--- config.mk ---
export PLATFORM = asap7
export DESIGN_NAME = joypad_poll_controller
export DESIGN_NICKNAME = d
export VERILOG_FILES = /design/src/rtl/joypad_poll_controller.sv
export SDC_FILE = /design/constraint.sdc
export NUM_CORES = 1
export LEC_CHECK = 0
export BUFFER_PORTS_ARGS = -buffer_cell BUFx2_ASAP7_75t_R
export CAP_MARGIN = 0
export CORE_UTILIZATION = 25
export CORNER = BC
export CTS_CLUSTER_SIZE = 16
export DETAILED_ROUTE_END_ITERATION = 6
export PLACE_DENSITY = 0.54
export SYNTH_ARGS = -nofsm -noshare
export SYNTH_HDL_FRONTEND = slang
export SYNTH_SLANG_ARGS = --single-unit
export TNS_END_PERCENT = 10
--- constraint.sdc ---
# times in ps, capacitances in fF
create_clock -name clock -period 540 [get_ports clock]
set_input_delay 54 -clock clock [delete_from_list [all_inputs] [get_ports clock]]
set_output_delay 54 -clock clock [all_outputs]
set_load 1 [all_outputs]
--- src/rtl/joypad_poll_controller.sv ---
// joypad_poll_controller
// Scheduled poller for a SNES-style serial joypad. It periodically latches the pad,
// clocks out 16 active-low button bits, debounces each button across several polls,
// and presents held levels, one-cycle press ticks and a one-cycle valid pulse.
// Optional build macro: JOYPAD_AUTOREPEAT_EN adds per-button auto-repeat ticks.

`timescale 1ns/1ps

module joypad_poll_controller #(
    parameter int POLL_INTERVAL = 833333,
    parameter int LATCH_CYCLES  = 600,
    parameter int HALF_PERIOD   = 300,
    parameter int STABLE_POLLS  = 3,
    parameter int REPEAT_DELAY  = 30,
    parameter int REPEAT_RATE   = 6
) (
    input  logic        clock,
    input  logic        reset,
    input  logic        pad_data,
    output logic        pad_latch,
    output logic        pad_clk,
    output logic [15:0] outButtons,
    output logic [15:0] outButtons_tick,
    output logic        outValid
);

    localparam int TIMER_W = $clog2(POLL_INTERVAL);
    localparam int PHASE_MAX = (LATCH_CYCLES > HALF_PERIOD) ? LATCH_CYCLES : HALF_PERIOD;
    localparam int PHASE_W = $clog2(PHASE_MAX + 1);
    localparam int STAB_W = $clog2(STABLE_POLLS + 1);

    localparam logic [TIMER_W-1:0] TIMER_RELOAD = TIMER_W'(POLL_INTERVAL - 1);
    localparam logic [PHASE_W-1:0] LATCH_LAST   = PHASE_W'(LATCH_CYCLES - 1);
    localparam logic [PHASE_W-1:0] HALF_LAST    = PHASE_W'(HALF_PERIOD - 1);
    localparam logic [STAB_W-1:0]  STAB_LAST    = STAB_W'(STABLE_POLLS - 1);

    typedef enum logic [2:0] {
        IDLE,
        LATCH,
        WAIT_HIGH,
        SAMPLE,
        CLK_LOW,
        DONE
    } state_t;

    state_t                     state;
    state_t                     next_state;
    logic [TIMER_W-1:0]         poll_timer;
    logic [PHASE_W-1:0]         phase_cnt;
    logic [3:0]                 bit_index;
    logic [15:0]                shift_reg;
    logic [15:0][STAB_W-1:0]    stab;
    logic [15:0][STAB_W-1:0]    next_stab;
    logic [15:0]                next_buttons;
    logic [15:0]                press_mask;
    logic [15:0]                repeat_mask;
    logic                       poll_start;

    assign poll_start = (state == IDLE) && (poll_timer == '0);

    // State register; reset abandons any frame in progress.
    always_ff @(posedge clock) begin
        if (reset) begin
            state <= IDLE;
        end else begin
            state <= next_state;
        end
    end

    // Next-state sequencing of latch, sixteen high/sample phases and fifteen low phases.
    always_comb begin
        next_state = state;
        case (state)
            IDLE:      if (poll_start) next_state = LATCH;
            LATCH:     if (phase_cnt == LATCH_LAST) next_state = WAIT_HIGH;
            WAIT_HIGH: if (phase_cnt == HALF_LAST) next_state = SAMPLE;
            SAMPLE:    next_state = (bit_index == 4'd15) ? DONE : CLK_LOW;
            CLK_LOW:   if (phase_cnt == HALF_LAST) next_state = WAIT_HIGH;
            DONE:      next_state = IDLE;
            default:   next_state = IDLE;
        endcase
    end

    // Pad pins decoded from state: latch only in LATCH, clock low only in CLK_LOW.
    always_comb begin
        pad_latch = (state == LATCH);
        pad_clk   = (state != CLK_LOW);
    end

    // Poll timer runs continuously and is reloaded when a poll is launched.
    always_ff @(posedge clock) begin
        if (reset) begin
            poll_timer <= '0;
        end else if (poll_start) begin
            poll_timer <= TIMER_RELOAD;
        end else if (poll_timer != '0) begin
            poll_timer <= poll_timer - TIMER_W'(1);
        end
    end

    // Phase counter times the latch and half-period states, restarting on every state change.
    always_ff @(posedge clock) begin
        if (reset) begin
            phase_cnt <= '0;
        end else if (next_state != state) begin
            phase_cnt <= '0;
        end else if (state == LATCH || state == WAIT_HIGH || state == CLK_LOW) begin
            phase_cnt <= phase_cnt + PHASE_W'(1);
        end
    end

    // Serial capture: each SAMPLE stores the inverted pad bit at the current index.
    always_ff @(posedge clock) begin
        if (reset) begin
            bit_index <= '0;
            shift_reg <= '0;
        end else if (poll_start) begin
            bit_index <= '0;
        end else if (state == SAMPLE) begin
            shift_reg[bit_index] <= ~pad_data;
            if (bit_index != 4'd15) begin
                bit_index <= bit_index + 4'd1;
            end
        end
    end

    // Debounce: a button flips only after STABLE_POLLS consecutive polls disagree with it.
    always_comb begin
        next_buttons = outButtons;
        next_stab    = '0;
        for (int i = 0; i < 16; i++) begin
            if (shift_reg[i] != outButtons[i]) begin
                if (stab[i] == STAB_LAST) begin
                    next_buttons[i] = ~outButtons[i];
                end else begin
                    next_stab[i] = stab[i] + STAB_W'(1);
                end
            end
        end
        press_mask = next_buttons & ~outButtons;
    end

`ifdef JOYPAD_AUTOREPEAT_EN
    localparam logic [7:0] REP_DELAY = 8'(REPEAT_DELAY);
    localparam logic [7:0] REP_RATE  = 8'(REPEAT_RATE);

    logic [15:0][7:0] held_cnt;
    logic [15:0][7:0] next_held;

    // Held-poll counting and repeat tick selection for buttons pressed on consecutive polls.
    always_comb begin
        next_held   = held_cnt;
        repeat_mask = '0;
        for (int i = 0; i < 16; i++) begin
            if (!next_buttons[i]) begin
                next_held[i] = '0;
            end else if (outButtons[i] && held_cnt[i] != 8'hFF) begin
                next_held[i] = held_cnt[i] + 8'd1;
                if (next_held[i] >= REP_DELAY &&
                    ((next_held[i] - REP_DELAY) % REP_RATE) == 8'd0) begin
                    repeat_mask[i] = 1'b1;
                end
            end
        end
    end

    // Held counters advance once per completed poll.
    always_ff @(posedge clock) begin
        if (reset) begin
            held_cnt <= '0;
        end else if (state == DONE) begin
            held_cnt <= next_held;
        end
    end
`else
    logic unused_repeat_cfg;
    assign unused_repeat_cfg = ^{REPEAT_DELAY, REPEAT_RATE};
    assign repeat_mask = '0;
`endif

    // Registered outputs commit on leaving DONE; tick and valid last exactly one cycle.
    always_ff @(posedge clock) begin
        if (reset) begin
            outButtons      <= '0;
            outButtons_tick <= '0;
            outValid        <= 1'b0;
            stab            <= '0;
        end else begin
            outValid        <= (state == DONE);
            outButtons_tick <= '0;
            if (state == DONE) begin
                outButtons      <= next_buttons;
                outButtons_tick <= press_mask | repeat_mask;
                stab            <= next_stab;
            end
        end
    end

endmodule
Word-level counts from Yosys, hierarchy flattened --
Index checks and enable logic that the tools add are counted.
Operators by class: add/subtract/negate cells 19, $lt $le $gt $ge 2, eq/ne operators 43, multiplexer cells 75, bitwise gates (word level) 21, reduce and logical (&&, ||, !) cells 13
Operator list (number):
- two-way mux 2 bit | 32
- two-way mux 20 bit | 2
- two-way mux 1 bit | 34
- adder 2 x 1 -> 2 bit (second input constant) | 16
- == test 2 bit (second input constant) | 16
- zero test 20 bit | 1
- nonzero test 20 bit | 1
- subtractor 20 x 1 -> 20 bit (second input constant) | 1
- inverter 1 bit | 19
- bitwise AND 16 bit | 1
- bitwise mux 16 bit | 1
- != test 1 bit | 16
- inverter 16 bit | 1
- case mux 3 bit (5 select lines) | 1
- two-way mux 3 bit | 4
- adder 10 x 1 -> 10 bit (second input constant) | 1
- == test 10 bit (second input constant) | 1
- == test 10 x 9 -> 1 bit (second input constant) | 1
- == test 3 x 2 -> 1 bit (second input constant) | 2
- == test 3 bit (second input constant) | 2
- OR reduction 2 bit | 3
- less-than comparator 4 x 5 -> 1 bit (second input constant) | 1
- adder 4 x 1 -> 4 bit (second input constant) | 1
- demux 1 bit (select 4 bit) | 1
- other kinds (11) | 14
Storage, ports and cells: flip-flop bits (word level) 118, input port bits 3, output and inout bits 35, logic and storage cells 198

Depth between registers and ports, before layout --
Gate-level depths: netlist of run 1.
depth in word-level cells 6, mapped depth 8

Worst setup path before layout of run 1 --
No wires, ideal clock.
kind in2reg, start input reset, end register phase_cnt[2], library setup time 15.4 ps, data arrival time 185.4 ps, setup slack 339.2 ps, stages on the path 7, path buffers 2, cell sequence BUFx3 INVx1 AND3x1 OA21x2 OR3x1 BUFx2 AND4x1
Between the ends: longest elaborated chain between the ends 1
RTL lines:
- start: declaration | line 18 | input logic reset,
- OR reduction 2 bit (no source line)
- end signal: assignment | line 108 | phase_cnt <= phase_cnt + PHASE_W'(1);
- end: declaration | line 49 | logic [PHASE_W-1:0] phase_cnt;
No other way between the ends. A chain may end at the register's enable or synchronous reset.

Worst setup path in the final report of run 1 --
start register state[0], end register outButtons_tick[6]
Between the ends: longest elaborated chain between the ends 3
RTL lines:
- start: declaration | line 46 | state_t state;
- start signal: assignment | line 66 | state <= next_state;
- == test 3 bit | line 191 | if (state == DONE) begin
- inverter 1 bit (no source line)
- OR reduction 2 bit (no source line)
- end signal: assignment | line 193 | outButtons_tick <= press_mask | repeat_mask;
- end: declaration | line 23 | output logic [15:0] outButtons_tick,
No other way between the ends.

==> results.toml, run 1 <==
[pwr]
power_density_mw_per_mm2 = 12100
comb_power_share_pct = 23.1
power.leakage_nw = 57.2
power_frac_clock_pct = 39.5
peakVddDrop_v = 0.00301
power.total_mw = 1.11
sequentialPowerShare_pct = 37.4
p_int_mw = 0.783
p_sw_share_pct = 29.5
switchingPower_mw = 0.329

[final_layout]
multi_input_area_um2 = 40.3
seqCellArea_um2 = 34.4
top_register = "stab"
nets = 660
largest_register_ffs = 32
drive_gt1_share_pct = 28.4
fillers = 1476
top_regs = "stab x32, poll_timer x20"
area_growth_pct = 11.4
antenna_cells = 0
final_core_util_pct = 28.0

[sta]
slew_headroom_pct = 23.8
rsz0062_at_grt = "false"
setup_viol = 0
setup_tns_ps = 0
fin_ws_ps = 246
tightestPinTransition_ps = 244
max_freq_mhz = 3410
period_share_pct = 54.4
hold_viol_final = 0
period_needed_ps = 294
slew_violations = 0
clock_skew_ps = 3.88

[clocking]
cts_hold_buf = 0
clk_latency_ps = 63
cts_tree = "built"
postCtsSetupRepairBufs = 0
htree_levels = 4
ctsLongestPathBuffers = 2
cts-root-buf = "BUFx4"
cts_resized = 0
numCtsBuffers = 17
clk_pin_slew_ps = 11
clock-sinks = 118

[grt]
grt.overflow.total = 0
grt.total_usage_pct = 4.42
grt_pass1_wl_um = 2340
first_global_vias = 4983
grt_max_degree = 49

[synth]
ys_ff_latch = 118
synth_nets = 638
synthXorXnorAreaFrac_pct = 5.43
synth_cells = 635
synth_area_leader_cell = "DFFHQNx1"
synth_top_area_share_pct = 41.6
yosys.area_share.simple_pct = 26.4
syn_avg_cell_area_um2 = 0.130
synth_common_cells = "DFFHQNx1, INVx1, OR3x1"
yosysWarnings = 1
synth_comb_area_leader = "simple AND/OR/NAND/NOR gates"
netlist_area_um2 = 82.6
post-synth-top-count-cell = "DFFHQNx1"
synthFlopType = "DFFHQNx1"
ys_seq_area_share_pct = 41.6
synth_compound_area_share_pct = 17.0
synthArstFlopShare_pct = 0
ys_types = 36
yosys.area_share.adder_pct = 0
synthTopCellsByArea = "DFFHQNx1, OR3x1, OA211x2"

[worst_setup_path]
worstSetupStartpoint = "state[0]"
startpoint_type = "flop"
critPathTopFamily = "simple AND/OR/NAND/NOR gates"
timing.critical_path.buf_inv = 1
worstPathMaxFanout = 17
critical-path-max-stage-delay_ps = 91
cp-end-kind = "flop"
crit_required_ps = 591
worstSetupPathType = "flop to flop"
r2r_start = "state[0]"
cp_slowest_cell = "AND3x1"
arrival_ps = 345
crit_chain = "INVx1 -> AND3x1 -> AND2x2 -> AND5x1"

[flow_run]
drv_cap = 0

[floorplanning]
pin_count = 38
die_w_um = 20.2
core_area_um2 = 328
initial_core_util_pct = 25.2
die_area_um2 = 407
die_y_um = 20.2
fp-row-count = 67

[detailed_routing]
vias = 5299
wl_per_cell_um = 1.76
drt_iter0_markers = 152
ant_nets = 0
drc_errors = 0
wirelength_um = 1420
first_pass_iters = 4
viasPerCell = 6.59

[placement]
port-buffer-count = 37
dp_slack_ps = 243
place.gp.congestion = 0.524
dp_hpwl_um = 950

[worst_hold_path]
hp-start = "reset"
hp-class = "primary input to flop"

[run_status]
status = "complete, no violations"
[layout by cell type (no fill, tap or decap), types with 6 or more instances in the layout]
cell / n
OR5x1: 7
OA211x2: 41
AND3x1: 36
AO21x1: 13
NAND2x1: 50
OR2x2: 8
BUFx2: 37
DFFHQNx1: 118
AOI21x1: 11
OA21x2: 12
AND2x2: 23
AND4x1: 14
NOR2x1: 7
OAI21x1: 16
XNOR2x2: 26
OR4x1: 6
OR3x1: 56
AND5x1: 18
BUFx10: 16
INVx1: 104
OAI22x1: 16
[cells by family (layout without fill, tap and decap cells)]
kind of cell	after synthesis	count (layout)
AND/OR/NAND/NOR	232	232
AO/OA/AOI/OAI	116	116
XOR/XNOR	28	28
flip-flops	118	118
buffers and inverters	141	176
[per-stage QoR]
stage	cell area (µm²)	hold slack (ps)	instances
final	92.0	9.64	804
after detailed placement	86.1	44.1	772
after global placement	86.1	44.1	772
after CTS	92.0	7.89	804
after floorplan	82.6	41.9	635
after global routing	92.0	7.78	804
[layer usage]
metal	global-route usage (%)	share of wire (%)	wire, µm
M2	10.3	45	645
M7	0	0	0
M5	1.20	2.0	29
M3	8.21	46	659
M6	0	0	0
M4	1.96	6.0	85
[final timing paths]
kind | to | slack [ps] | cells after the start
setup / recovery | outButtons_tick[6] | 246 | 4
hold / removal | state[1] | 10 | 2
setup reg to reg | outButtons_tick[6] | 246 | 4
hold reg to reg | poll_timer[0] | 45 | 1
[worst reg2reg max path: stages (launching register included)]
cell	delay, ps
DFFHQNx1	65
INVx1	35
AND3x1	92
AND2x2	55
AND5x1	36
[cell type report]
class	count	share of cell area, %
Tap cell	134	4.25
Clock buffer	23	5.50
Timing Repair Buffer	38	3.03
Inverter	106	5.07
Sequential cell	118	37.4
Multi-Input combinational cell	376	43.8
Clock inverter	9	0.982
[power by group through the flow]
stage	clock [mW]	combinational (mW)	sequential [mW]
2_1_floorplan	0	0.263	0.416
3_3_place_gp	0	0.256	0.426
3_5_place_dp	0	0.256	0.427
4_1_cts	0.444	0.257	0.416
5_1_grt	0.456	0.270	0.418
6_report	0.439	0.257	0.416
No activity file was read; power rests on OpenSTA's default activity.
==> run 2: changes to the inputs <==
- PLACE_DENSITY: 0.54 -> 0.55
- clock period: 540 -> 240 ps (I/O delays scaled with it)
==> run 2 against run 1 <==
Routed wire length grew 0.35%; clock power grew 140%; flip-flop and latch count is the same; register-to-register slack lost 220 ps; worst hold slack lost 5.6 ps; core utilization grew 0.64 points.
==> results.toml, run 2 (synthesis results as in run 1) <==
[final_layout]
nets = 678
multi_input_area_um2 = 40.3
stdcell_count = 822
final_common_cell = "DFFHQNx1"
top_register = "stab"
fillers = 1456
drive_gt1_share_pct = 30.2
seqCellArea_um2 = 34.4
final_core_util_pct = 28.7
antenna_cells = 0
largest_register_ffs = 32
top_regs = "stab x32, poll_timer x20"
area_growth_pct = 13.9
layout_common_cells = "DFFHQNx1, INVx1, OR3x1, NAND2x1, OA211x2"
final_area_um2 = 94.1

[worst_hold_path]
whs_endpoint = "bit_index[3]"
hp-start = "reset"
hp-class = "primary input to flop"
whs_path_depth = 4

[sta]
setup_tns_ps = 0
period_share_pct = 91.2
clock_skew_ps = 5.14
setup_viol = 0
slew_headroom_pct = 66.7
max_freq_mhz = 4570
rsz0062_at_grt = "false"
hold_viol_final = 0
slew_violations = 0
period_needed_ps = 219
tightestPinTransition_ps = 106

[detailed_routing]
vias = 5314
wl_per_cell_um = 1.73
viasPerCell = 6.46
drc_errors = 0
wirelength_um = 1420
ant_nets = 0
first_pass_iters = 4
drt_iter0_markers = 150

[clocking]
numCtsBuffers = 17
cts_tree = "built"
cts_resized = 0
clk_latency_ps = 63
clock-sinks = 118
cts-root-buf = "BUFx4"
ctsLongestPathBuffers = 2
clk_pin_slew_ps = 12
htree_levels = 4

[run_status]
status = "complete, no violations"

[placement]
dp_hpwl_um = 958
port-buffer-count = 37
dp.cells = 788
dpl_cell_area_um2 = 87.5
place.gp.congestion = 0.541

[worst_setup_path]
r2r_slack_ps = 31
startpoint_type = "flop"
r2r_end = "poll_timer[19]"
worstPathMaxFanout = 10
reg2reg_depth = 6
r2r_start = "poll_timer[0]"
crit_required_ps = 216
worstSetupPathType = "flop to primary output"
cp-end-kind = "primary output"
arrival_ps = 195

[pwr]
peakVddDrop_v = 0.00678
power.total_mw = 2.58
power_frac_clock_pct = 40.2
power.leakage_nw = 59.7
comb_power_share_pct = 24.6
p_int_mw = 1.84
switchingPower_mw = 0.739
sequentialPowerShare_pct = 35.3
power_density_mw_per_mm2 = 27400
p_sw_share_pct = 28.7

[grt]
first_global_vias = 4954
grt.overflow.total = 0
m4_usage_pct = 1.58
grt_util_m2_pct = 10.1
use_m3_pct = 8.45
grt.total_usage_pct = 4.39
grt-busiest-layer = "M2"
grt_pass1_wl_um = 2330
grt_max_degree = 66

[floorplanning]
pin_count = 38
initial_core_util_pct = 25.2
die_area_um2 = 407
core_area_um2 = 328
fp-row-count = 67
die_w_um = 20.2
die_y_um = 20.2

[flow_run]
drv_cap = 0
## run 2: changes by cell type in the layout (fill, tap and decap cells not counted), sizes merged
cell | before | now
BUF | 61 | 80
CKINVDC | 0 | 1
INV | 115 | 113
## run 2: repair_timing
item                                   4_1_cts  5_1_grt
hold buffers                                 2        0
setup buffers                                0        0
endpoints found under the hold margin        8        0
## run 2: layout make-up
class / instances / share of cell area, %
Clock buffer: 24 / 5.84
Multi-Input combinational cell: 376 / 42.8
Timing Repair Buffer: 56 / 4.60
Inverter: 106 / 4.96
Tap cell: 134 / 4.15
Clock inverter: 8 / 1.07
Sequential cell: 118 / 36.6
## run 2: power by group through the flow
stage	Clock [mW]	Combinational, mW	Sequential, mW
after detailed placement	0	0.633	0.934
final	1.04	0.634	0.910
after CTS	1.05	0.637	0.910
after floorplan	0	0.592	0.935
after global routing	1.07	0.663	0.914
after global placement	0	0.632	0.934
## run 2: worst max path at each step
stage	start	to	slack, ps	depth (start not counted)
after floorplan	poll_timer[10]	poll_timer[19]	44	7
after global placement	poll_timer[0]	poll_timer[19]	30	6
after detailed placement	poll_timer[0]	poll_timer[19]	30	6
after CTS	state[2]	pad_latch	19	3
after global routing	state[2]	pad_latch	10	3
final	state[2]	pad_latch	21	3
## run 2: metal layers
layer / share of wire (%) / routed length [µm] / up-vias
M1: - / - / 2250
M6: 0 / 0 / 0
M7: 0 / 0 / -
M2: 45 / 634 / 2868
M3: 48 / 688 / 159
M4: 5.2 / 74 / 37
M5: 1.9 / 27 / 0
## run 2: critical path, cell delays in order (launching register included)
cell,delay [ps]
DFFHQNx1,62
NAND2x1,32
NOR2x1,17
BUFx2,19
## run 2: stage by stage
stage	setup slack (ps)	hold WS, ps
6_report	21.0	4.05
5_1_grt	9.74	4.01
4_1_cts	18.8	1.79
3_5_place_dp	29.7	44.0
3_3_place_gp	29.9	43.9
2_1_floorplan	43.8	36.5
